==> src/rtl/clk_div_prog.sv <==
// Programmable integer clock divider with odd-ratio duty skew, rise tick and boundary-only ratio/enable updates.
// Latency: ratio/enable take effect at the next period boundary (or next edge from bypass); no backpressure.
module clk_div_prog #(
  parameter int RATIO_WD = 8
) (
  input  logic                i_ref_clk,
  input  logic                i_rst_n,
  input  logic                i_clk_en,
  input  logic [RATIO_WD-1:0] i_div_ratio,
  input  logic                i_odd_hi_long,
  output logic                o_div_clk,
  output logic                o_div_tick,
  output logic [RATIO_WD-1:0] o_ratio_act
);

  typedef enum logic [1:0] {
    ST_BYPASS,
    ST_HIGH,
    ST_LOW
  } state_t;

  state_t              state_q;
  logic                div_q;
  logic                en_act;
  logic                tick_q;
  logic                odd_hi_q;
  logic [RATIO_WD-1:0] cnt;
  logic [RATIO_WD-1:0] r_act;

  logic [RATIO_WD-1:0] ph_short;
  logic [RATIO_WD-1:0] ph_long;
  logic [RATIO_WD-1:0] ph_hi;
  logic [RATIO_WD-1:0] ph_lo;
  logic                start_ok;

  // Phase lengths come only from the shadowed ratio/skew, so live input changes cannot disturb a period.
  assign ph_short = r_act >> 1;
  assign ph_long  = ph_short + {{(RATIO_WD-1){1'b0}}, r_act[0]};
  assign ph_hi    = odd_hi_q ? ph_long  : ph_short;
  assign ph_lo    = odd_hi_q ? ph_short : ph_long;
  assign start_ok = i_clk_en && (i_div_ratio >= RATIO_WD'(2));

  always_ff @(posedge i_ref_clk or negedge i_rst_n) begin
    if (!i_rst_n) begin
      state_q  <= ST_BYPASS;
      div_q    <= 1'b0;
      en_act   <= 1'b0;
      tick_q   <= 1'b0;
      odd_hi_q <= 1'b0;
      cnt      <= '0;
      r_act    <= '0;
    end else begin
      tick_q <= 1'b0;
      case (state_q)
        ST_BYPASS: begin
          // Ref clock is high right after this edge, so div_q taking over high leaves no runt.
          if (start_ok) begin
            state_q  <= ST_HIGH;
            r_act    <= i_div_ratio;
            odd_hi_q <= i_odd_hi_long;
            div_q    <= 1'b1;
            cnt      <= RATIO_WD'(1);
            en_act   <= 1'b1;
            tick_q   <= 1'b1;
          end
        end
        ST_HIGH: begin
          if (cnt == ph_hi) begin
            state_q <= ST_LOW;
            div_q   <= 1'b0;
            cnt     <= RATIO_WD'(1);
          end else begin
            cnt <= cnt + RATIO_WD'(1);
          end
        end
        ST_LOW: begin
          if (cnt == ph_lo) begin
            if (start_ok) begin
              state_q  <= ST_HIGH;
              r_act    <= i_div_ratio;
              odd_hi_q <= i_odd_hi_long;
              div_q    <= 1'b1;
              cnt      <= RATIO_WD'(1);
              tick_q   <= 1'b1;
            end else begin
              state_q  <= ST_BYPASS;
              en_act   <= 1'b0;
              r_act    <= '0;
              odd_hi_q <= 1'b0;
              div_q    <= 1'b0;
              cnt      <= '0;
            end
          end else begin
            cnt <= cnt + RATIO_WD'(1);
          end
        end
        default: begin
          state_q <= ST_BYPASS;
          en_act  <= 1'b0;
          div_q   <= 1'b0;
          r_act   <= '0;
          cnt     <= '0;
        end
      endcase
    end
  end

  assign o_div_clk   = en_act ? div_q : i_ref_clk;
  assign o_div_tick  = tick_q;
  assign o_ratio_act = r_act;

endmodule

==> config.mk <==
export PLATFORM = asap7
export DESIGN_NAME = clk_div_prog
export DESIGN_NICKNAME = d
export VERILOG_FILES = /design/src/rtl/clk_div_prog.sv
export SDC_FILE = /design/constraint.sdc
export NUM_CORES = 1
export LEC_CHECK = 0
export BUFFER_PORTS_ARGS = -buffer_cell BUFx2_ASAP7_75t_R
export CAP_MARGIN = 20
export CORE_AREA = 1 1 9.2 9.4
export CORNER = WC
export DETAILED_ROUTE_END_ITERATION = 6
export DIE_AREA = 0 0 10.2 10.4
export PLACE_DENSITY_LB_ADDON = 0.15
export SYNTH_ARGS = -nofsm -noshare
export SYNTH_HDL_FRONTEND = slang
export SYNTH_SLANG_ARGS = --single-unit
==> constraint.sdc <==
# times in ps, capacitances in fF
create_clock -name i_ref_clk -period 760 [get_ports i_ref_clk]
set_input_delay 114 -clock i_ref_clk [delete_from_list [all_inputs] [get_ports i_ref_clk]]
set_output_delay 114 -clock i_ref_clk [all_outputs]
set_load 3 [all_outputs]
# Word-level counts from Yosys, hierarchy flattened
# Index checks and enable logic that the tools add are counted.
[word_totals]
inputBits = 12
output_inout_bits = 10
ff_bits = 22
elab_cells = 57
[classes]
mux = 31
reduce_logical = 7
bitwise = 1
eq_ne = 8
n_addsub = 2
magnitude_cmp = 1
[ops]
columns = ["operator", "n"]
rows = [
  ["2-to-1 mux 8 bit", 8],
  ["one-hot mux 8 bit (3 select lines)", 2],
  ["equality test 8 bit", 2],
  ["2-to-1 mux 1 bit", 13],
  ["AND reduction 3 bit", 3],
  ["adder 7 x 1 -> 8 bit", 1],
  ["adder 8 x 1 -> 8 bit (second input constant)", 1],
  ["greater-or-equal comparator 8 x 2 -> 1 bit (second input constant)", 1],
  ["inequality test 2 bit (second input constant)", 4],
  ["2-to-1 mux 2 bit", 3],
  ["one-hot mux 1 bit (3 select lines)", 2],
  ["one-hot mux 2 bit (3 select lines)", 1],
  ["one-hot mux 1 bit (2 select lines)", 2],
  ["AND reduction 4 bit", 1],
  ["equality test 2 x 1 -> 1 bit (second input constant)", 1],
  ["equality test 2 bit (second input constant)", 1],
  ["logical NOT 2 bit", 1],
  ["nonzero test 2 bit", 1],
  ["logical AND 1 bit", 1],
  ["NOT 1 bit", 1],
]

# Logic depth before layout (Yosys ltp)
# Gate-level depths: netlist of run 1.
[logic_depth]
ltp_word = 5
ltp_mapped = 9
depth_no_buf = 7

==> results of run 1 <==
## through the flow
step / util / worst slack (ps) / total power, W
3_5_place_dp: 0.434 / 122 / 0.000159
2_1_floorplan: - / 153 / 0.000148
4_1_cts: 0.444 / 116 / 0.000179
6_report: 0.444 / 115 / 0.000178
5_1_grt: 0.444 / 101 / 0.000186
3_3_place_gp: 0.434 / 126 / 0.000159
## final cells by class
class                   count  area share
flip-flops and latches     21       0.272
clock buffers               8      0.0244
repair buffers             20      0.0498
inverters                  20      0.0299
well taps                  60      0.0597
multi-input cells         146       0.533
tie cells                  21      0.0313
## registers in the layout, indices dropped and copies added (netlist names)
| register | flops |
|---|---|
| cnt | 8 |
| o_ratio_act | 8 |
| state_q | 2 |
| en_act | 1 |
| o_div_tick | 1 |
| odd_hi_q | 1 |
## power breakdown
group | internal [W] | switching (W)
logic | 0.0000509 | 0.0000461
registers | 0.0000356 | 0.0000205
clock network | 0.0000133 | 0.0000111
total | 0.0000998 | 0.0000777
## path summary, 6_finish.rpt
kind,start,end,slack [ps],cells after the start
min in group i_ref_clk,i_odd_hi_long,odd_hi_q,45,2
max,o_ratio_act[0],cnt[0],115,7
max in group asynchronous,i_rst_n,o_ratio_act[0],690,1
min reg2reg,cnt[3],cnt[3],113,2
min,i_rst_n,en_act,28,1
max reg2reg,o_ratio_act[0],cnt[0],115,7
## cell families after synthesis
kind of cell    Yosys count  share of synthesized area
simple gates             96                      0.344
flops                    21                      0.309
compound gates           38                      0.188
buf+inv                  35                     0.0816
other cells               1                    0.00170
xor+xnor                 12                     0.0748
## cells in the final DEF (no fill, tap or decap), drive strengths merged, types with 4 or more instances in the layout
| master | n |
|---|---|
| BUF | 28 |
| DFFASRHQN | 21 |
| TIEHI | 21 |
| INV | 20 |
| OR3 | 20 |
| AND2 | 15 |
| NAND2 | 13 |
| AO21 | 12 |
| AND3 | 12 |
| NOR2 | 11 |
| XNOR2 | 9 |
| OR4 | 8 |
| OR2 | 6 |
| OAI21 | 5 |
| OR5 | 4 |
| AO221 | 4 |
| AO211 | 4 |
| AND4 | 4 |
## layer usage
layer | track usage | up-vias | wire length [µm]
M2 | 0.144 | 1029 | 214
M5 | 0.0267 | 0 | 18
M6 | 0 | 0 | 0
M7 | 0 | - | 0
M1 | - | 750 | -
M3 | 0.122 | 84 | 256
M4 | 0.0197 | 21 | 29
==> qor.txt, run 1 <==
Status = finished, final reports clean
Clk slew on worst S/H paths = 59 ps
Top Ports = 22
Post-Synthesis Cells = 203
DR DRC count = 0
Power Dens Cells = 6070 nW/µm²
Post-synth top cells = DFFASRHQNx1, INVx1, OR3x1
Ant diodes = 0
Peak supply drop = 1.17 mV
Worst skew pair latency = 96 ps
Initial Utilization = 0.390
Via Count = 1884
Final hold slack = 27.7 ps
Post-CTS Hold Buffers = 0
Worst-path maximum fanout = 13
Ys flop type = DFFASRHQNx1
Filler cells = 353
Min cycle time layout = 645 ps
Static leakage = 274 nW
Slew of the pin with the lowest slew margin = 171 ps
P&R area growth vs syn = 13.9%
WS Path Type = reg2reg
Layout Cells excl Fill = 296
Final setup viols = 0
Placed Area = 28.7 µm²
Seq/Total Area, Yosys = 0.309
# port buffers = 21
ANT nets after route = 0
Core area = 66.0 µm²
Worst Path Buf+Inv = 0
Clk_skew = 8.46 ps
Global-route wire length before repair = 835 µm
Distinct cells, synth = 32
CTS tree = done
Critical Path RT = 855 ps
Initial DRC Count = 87
Crit path arrival time = 740 ps
Crit path launch type = flop
RSZ-0062 raised after global routing = no
Number of setup buffers added after CTS = 0
Vias in the first global route = 1768
Routed len/inst = 1.75 µm
Worst min-delay path category = in2async
Top-count cell post-synth = DFFASRHQNx1
Period utilization = 0.849
Slew Limit Headroom = 0.467
Overflow after GRT = 0
Post-synth top area cell = DFFASRHQNx1
Die area = 106 µm²
Slowest stage delay, CP = 147 ps
Inst Count DP = 289
Slowest cell on crit path = DFFASRHQNx1
Critical Path, Cell by Cell = OR5x1, OR4x1, AND2x2, OR5x1, OA211x2, OR4x1, OA211x2
Final net count = 249
Ys Warns = 1
Die height = 10.4 µm
Vias per inst = 6.36
Syn_area_per_cell = 0.127 µm²
# Max-Cap Violations = 0
Tot GR Track Use = 0.0635
Setup crit end kind = flop
Number of placement rows = 30
Fmax = 1550 MHz
Final Max Tran Viols = 0
Register Area = 7.96 µm²
Area of the multi-input gates = 15.6 µm²
Final wirelength = 519 µm
#FFs+latches synth = 21
Largest cells by area after synthesis = DFFASRHQNx1, OR3x1, XNOR2x2
Fraction of layout cells with a size suffix above 1 = 0.305
Maximum number of pins on one net before global-route repair = 22
Cell area after layout = 29.3 µm²
Final HPWL from detailed placement = 404 µm
Gp weighted congestion = 0.564
Final Hold Fails = 0
Resized cells post-CTS = 0
Mapped Area = 25.7 µm²
Setup Total Neg Slack = 0 ps
Ys async rst share = 1.00
Post-synth top area share = 0.309
Top delay family on crit path = simple AND/OR/NAND/NOR gates
DRT Pass-1 Iters = 3
Die Wd = 10.2 µm
Power figures use the tool's default switching activity.
==> run 2, diff against run 1 <==
==> constraint.sdc (replaced) <==
# times in ps, capacitances in fF
create_clock -name i_ref_clk -period 530 [get_ports i_ref_clk]
set_input_delay 79.5 -clock i_ref_clk [delete_from_list [all_inputs] [get_ports i_ref_clk]]
set_output_delay 79.5 -clock i_ref_clk [all_outputs]
set_load 3 [all_outputs]
==> run 2 against run 1 <==
- clock power grew 43%
- the run now ends with negative setup slack unresolved
- die area is the same
- first-iteration DRC count shrank 59%
- clock skew shrank 0.76 ps
- cell count grew 12%
- count of clock-buffer cells in the layout is the same
- total power grew 57%
==> qor.txt, run 2 (synthesis results as in run 1) <==
Status = finished with violations (was finished, final reports clean)
Failing checks = negative setup slack
M2 Track Usage GR = 0.160 (was 0.144)
Inst Count DP = 322 (was 289)
Min cycle time layout = 564 ps (was 645 ps)
# port buffers = 21 (unchanged)
Initial Utilization = 0.390 (unchanged)
Power Dens Cells = 8720 nW/µm² (was 6070 nW/µm²)
Static leakage = 328 nW (was 274 nW)
Maximum number of pins on one net before global-route repair = 22 (unchanged)
ANT nets after route = 0 (unchanged)
Initial DRC Count = 36 (was 87)
Period utilization = 1.06 (was 0.849)
Final worst-path setup slack = -33.9 ps (was 115 ps)
Vias in the first global route = 1960 (was 1768)
Via Count = 2020 (was 1884)
WS Path Type = reg2reg (unchanged)
Worst Path Buf+Inv = 1 (was 0)
Setup crit end kind = flop (unchanged)
Peak supply drop = 1.81 mV (was 1.17 mV)
Crit path launch type = flop (unchanged)
Vias per inst = 6.08 (was 6.36)
Routed len/inst = 1.68 µm (was 1.75 µm)
M4 routed WL = 26 µm (was 29 µm)
Grt peak-use layer = M2 (unchanged)
Worst-path maximum fanout = 6 (was 13)
Most frequent cells in the layout = BUFx2, DFFASRHQNx1, TIEHIx1, INVx1, OR3x1 (unchanged)
Crit path arrival time = 655 ps (was 740 ps)
Final HPWL from detailed placement = 454 µm (was 404 µm)
DR DRC count = 0 (unchanged)
Cell area after layout = 32.1 µm² (was 29.3 µm²)
RSZ-0062 raised after global routing = yes (was no)
Clk_skew = 7.70 ps (was 8.46 ps)
Worst skew pair latency = 93 ps (was 96 ps)
Tot GR Track Use = 0.0669 (was 0.0635)
Placed Area = 31.1 µm² (was 28.7 µm²)
Die height = 10.4 µm (unchanged)
CTS tree = done (unchanged)
Slowest cell on crit path = DFFASRHQNx1 (unchanged)
Final setup viols = 20 (was 0)
Number of placement rows = 30 (unchanged)
DRT Pass-1 Iters = 3 (unchanged)
Die area = 106 µm² (unchanged)
Global-route wire length before repair = 900 µm (was 835 µm)
M4 Use GR = 0.0126 (was 0.0197)
Core area = 66.0 µm² (unchanged)
Slew Limit Headroom = 0.538 (was 0.467)
P&R area growth vs syn = 24.6% (was 13.9%)
Critical Path, Cell by Cell = OR5x1, OR3x1, AND2x2, OR5x1, OA211x2, BUFx6f, OR3x1, AO22x1 (was OR5x1, OR4x1, AND2x2, OR5x1, OA211x2, OR4x1, OA211x2)
Die Wd = 10.2 µm (unchanged)
Final Hold Fails = 0 (unchanged)
Ant diodes = 0 (unchanged)
Fmax = 1770 MHz (was 1550 MHz)
Slew of the pin with the lowest slew margin = 148 ps (was 171 ps)
Worst min-delay path category = in2reg (was in2async)
Worst R2R Setup Slack = -34 ps (was 115 ps)
Layout Cells excl Fill = 332 (was 296)
GR Layer Usage M3 = 0.134 (was 0.122)
Final net count = 285 (was 249)
Top delay family on crit path = simple AND/OR/NAND/NOR gates (unchanged)
Top Ports = 22 (unchanged)
Slowest stage delay, CP = 110 ps (was 147 ps)
Clk slew on worst S/H paths = 58 ps (was 59 ps)
Final wirelength = 559 µm (was 519 µm)
Overflow after GRT = 0 (unchanged)
Most common cell after layout, fill and taps aside = BUFx2 (unchanged)
Final Max Tran Viols = 0 (unchanged)
Critical Path RT = 621 ps (was 855 ps)
M3 Routed Length = 283 µm (was 256 µm)
M2 Wirelength = 235 µm (was 214 µm)
Fraction of layout cells with a size suffix above 1 = 0.401 (was 0.305)
Gp weighted congestion = 0.554 (was 0.564)
# Max-Cap Violations = 0 (unchanged)
==> run 2: changes by cell type in the layout (fill, tap and decap cells not counted) <==
cell     previous run  this run
BUFx3               0         4
BUFx6f              0         1
BUFx2              27        58
AO221x2             0         1
AO221x1             4         3
==> run 2: layout make-up <==
type                            instances  area [µm²]
Fill cell                             397        34.0
Multi-Input combinational cell        146        15.6
Sequential cell                        21        7.96
Timing Repair Buffer                   56        4.21
Tap cell                               60        1.75
Tie cell                               21       0.919
Inverter                               20       0.875
Clock buffer                            8       0.714
==> run 2: routing by layer <==
layer | vias up | share of wire
M1 | 822 | -
M2 | 1111 | 0.42
M3 | 70 | 0.51
M4 | 17 | 0.047
M5 | 0 | 0.025
M6 | 0 | 0
M7 | - | 0
==> run 2: worst paths after layout <==
kind	startpoint	end	depth (start not counted)
max reg2reg	o_ratio_act[2]	o_ratio_act[7]	8
max in group asynchronous	i_rst_n	o_ratio_act[7]	2
max	o_ratio_act[2]	o_ratio_act[7]	8
min	i_odd_hi_long	odd_hi_q	2
min reg2reg	cnt[3]	cnt[3]	2
min in group asynchronous	i_rst_n	en_act	2
==> run 2: per-stage QoR <==
step                      TNS (ps)  power, W   util  hold slack (ps)  setup WS, ps
after global routing          -562  0.000292  0.486             5.33         -45.7
after CTS                     -283  0.000280  0.485             9.17         -33.5
final                         -318  0.000280  0.486             10.4         -33.9
after detailed placement      -271  0.000251  0.471              111         -31.1
after global placement        -216  0.000252  0.471              112         -25.8
after floorplan               -493  0.000212      -             51.3         -64.2
==> run 2: timing repair <==
action                                  CTS  global route
gates resized for setup                   3             0
endpoints found under the setup margin   20            20
endpoints found under the hold margin    18             0
pin swaps                                11             1
hold buffers                              1             0
setup buffers                             1             1
cloned                                    0             0
==> run 2: where the power goes <==
group | internal [W] | switching, W | total (W) | leakage [nW]
Combinational | 0.0000910 | 0.0000909 | 0.000182 | 269
Sequential | 0.0000510 | 0.0000118 | 0.0000628 | 45.7
Clock | 0.0000191 | 0.0000157 | 0.0000348 | 13.0
==> run 3, diff against run 2 <==
--- a/config.mk
+++ b/config.mk
@@ -5,12 +5,16 @@
 export SDC_FILE = /design/constraint.sdc
 export NUM_CORES = 1
 export LEC_CHECK = 0
+export ABC_CLOCK_PERIOD_IN_PS = 530
 export BUFFER_PORTS_ARGS = -buffer_cell BUFx2_ASAP7_75t_R
 export CAP_MARGIN = 20
-export CORE_AREA = 1 1 9.2 9.4
+export CELL_PAD_IN_SITES_DETAIL_PLACEMENT = 1
+export CELL_PAD_IN_SITES_GLOBAL_PLACEMENT = 2
+export CORE_AREA = 1 1 9.7 9.9
 export CORNER = WC
 export DETAILED_ROUTE_END_ITERATION = 6
-export DIE_AREA = 0 0 10.2 10.4
+export DIE_AREA = 0 0 10.7 10.9
+export MAX_ROUTING_LAYER = M5
 export PLACE_DENSITY_LB_ADDON = 0.15
 export SYNTH_ARGS = -nofsm -noshare
 export SYNTH_HDL_FRONTEND = slang
==> run 3 against run 2 <==
- the flow still finishes with violations (negative setup slack)
- cell count increased by 1.5%
- register-to-register slack improved by 5 ps
- total power decreased by 0.25%
- first-iteration DRC count increased by 19%
- routed wire length increased by 8.2%
- cell area increased by 1.1%
- via count increased by 1.6%
- combinational power increased by 2%
- sequential share of layout area decreased by 0.27 points
- global-route usage increased by 2.1 points
- flip-flop and latch count unchanged
- clock skew increased by 1.8 ps
- critical path type unchanged
- critical endpoint is now cnt[0]
==> qor.txt, run 3 (synthesis results as in run 1) <==
Min cycle time layout = 559 ps (was 564 ps)
Final Max Tran Viols = 0 (unchanged)
Overflow after GRT = 0 (unchanged)
Die area = 117 µm² (was 106 µm²)
Layout Utilization = 0.434 (was 0.486)
Vias in the first global route = 2027 (was 1960)
Setup Total Neg Slack = -275 ps (was -318 ps)
Failing checks = negative setup slack (unchanged)
Final net count = 286 (was 285)
Final worst-path setup slack = -29.3 ps (was -33.9 ps)
Final Hold Fails = 0 (unchanged)
Worst min-delay path category = in2reg (unchanged)
Clk_skew = 9.55 ps (was 7.70 ps)
Ant diodes = 0 (unchanged)
Fmax = 1790 MHz (was 1770 MHz)
Die height = 10.9 µm (was 10.4 µm)
Die Wd = 10.7 µm (was 10.2 µm)
CTS tree = done (unchanged)
Slew Limit Headroom = 0.542 (was 0.538)
Gp weighted congestion = 0.592 (was 0.554)
ANT nets after route = 0 (unchanged)
Period utilization = 1.06 (about the same)
Most common cell after layout, fill and taps aside = BUFx2 (unchanged)
Maximum number of pins on one net before global-route repair = 22 (unchanged)
RSZ-0062 raised after global routing = yes (unchanged)
Peak supply drop = 1.72 mV (was 1.81 mV)
Global-route wire length before repair = 990 µm (was 900 µm)
Power Dens Cells = 8610 nW/µm² (was 8720 nW/µm²)
Via Count = 2052 (was 2020)
# port buffers = 21 (unchanged)
Critical Path RT = 626 ps (was 621 ps)
Reg2Reg Depth = 7 (was 8)
Core area = 74.6 µm² (was 66.0 µm²)
DR DRC count = 0 (unchanged)
WS Path Type = reg2reg (unchanged)
Crit path launch type = flop (unchanged)
# Max-Cap Violations = 0 (unchanged)
Most frequent cells in the layout = BUFx2, DFFASRHQNx1, TIEHIx1, INVx1, OR3x1 (unchanged)
Initial DRC Count = 43 (was 36)
Status = finished with violations (unchanged)
Worst setup endpoint = cnt[0] (was o_ratio_act[7])
CP Launch Point = o_ratio_act[3] (was o_ratio_act[2])
Worst R2R Setup Slack = -29 ps (was -34 ps)
Final HPWL from detailed placement = 493 µm (was 454 µm)
Reg-to-Reg End = cnt[0] (was o_ratio_act[7])
Final setup viols = 20 (unchanged)
Top Ports = 22 (unchanged)
DRT Pass-1 Iters = 3 (unchanged)
Fraction of layout cells with a size suffix above 1 = 0.407 (was 0.401)
Crit path arrival time = 656 ps (was 655 ps)
Slew of the pin with the lowest slew margin = 147 ps (was 148 ps)
Initial Utilization = 0.345 (was 0.390)
Vias per inst = 6.09 (was 6.08)
Tot Pwr = 0.000279 W (was 0.000280 W)
Worst-path maximum fanout = 5 (was 6)
Number of placement rows = 32 (was 30)
P&R area growth vs syn = 26.0% (was 24.6%)
Static leakage = 337 nW (was 328 nW)
Tot GR Track Use = 0.0882 (was 0.0669)
Clk slew on worst S/H paths = 58 ps (about the same)
Final wirelength = 605 µm (was 559 µm)
Setup crit end kind = flop (unchanged)
Worst skew pair latency = 97 ps (was 93 ps)
Reg2Reg Launch Point = o_ratio_act[3] (was o_ratio_act[2])
Routed len/inst = 1.80 µm (was 1.68 µm)
Dpl ws = -32.7 ps (was -31.1 ps)
[run 3: changes by cell type in the layout (fill, tap and decap cells not counted), sizes merged]
cell	previous run	this run
INV	20	21
[run 3: worst max-delay path, stage by stage (launching register included)]
cell and delay [ps]:
DFFASRHQNx1 112, OR5x1 96, OR3x1 57, AND2x2 32, OR5x1 80, OA211x2 67
OR4x1 60, OA211x2 56
[run 3: per-layer routing]
metal | global-route usage | wire (µm) | vias to the layer above
M7 | - | 0 | -
M4 | 0.0142 | 29 | 17
M2 | 0.165 | 265 | 1142
M5 | 0.0177 | 12 | 0
M6 | - | 0 | 0
M1 | - | - | 824
M3 | 0.132 | 297 | 69
[run 3: power breakdown]
group | leakage (nW) | switching, W | internal [W]
logic | 281 | 0.0000929 | 0.0000929
clock network | 10.1 | 0.0000169 | 0.0000138
registers | 45.7 | 0.0000113 | 0.0000510
total | 337 | 0.000121 | 0.000158
[run 3: worst min path at each step]
stage | start | to | slack, ps | cells past startpoint
after global placement | i_rst_n | state_q[1] | 112 | 1
after global routing | i_odd_hi_long | odd_hi_q | 7 | 2
after floorplan | i_rst_n | cnt[0] | 51 | 0
after detailed placement | i_rst_n | state_q[1] | 112 | 1
final | i_odd_hi_long | odd_hi_q | 11 | 2
after CTS | i_odd_hi_long | odd_hi_q | 9 | 2
[run 3: area by class of cell]
type	instances	area, µm²
clock buffers	7	0.510
clock inverters	1	0.0875
fillers	515	42.2
inverters	20	0.875
multi-input cells	146	15.8
flip-flops and latches	21	7.96
well taps	64	1.87
tie cells	21	0.919
repair buffers	57	4.45
[run 3: through the flow]
stage	std cells	cell area (µm²)	hold WS, ps
after detailed placement	328	31.4	112
after global placement	328	31.4	112
final	337	32.4	11.3
after CTS	337	32.2	8.96
after global routing	337	32.4	7.19
after floorplan	223	26.6	51.3
[run 3: timing repair]
item                                    in CTS  in global routing
setup buffers                                1                  0
pin swaps                                    8                  6
endpoints found under the setup margin      20                 20
hold buffers                                 1                  0
hold endpoints to repair                    21                  0
resized for setup                            2                  7
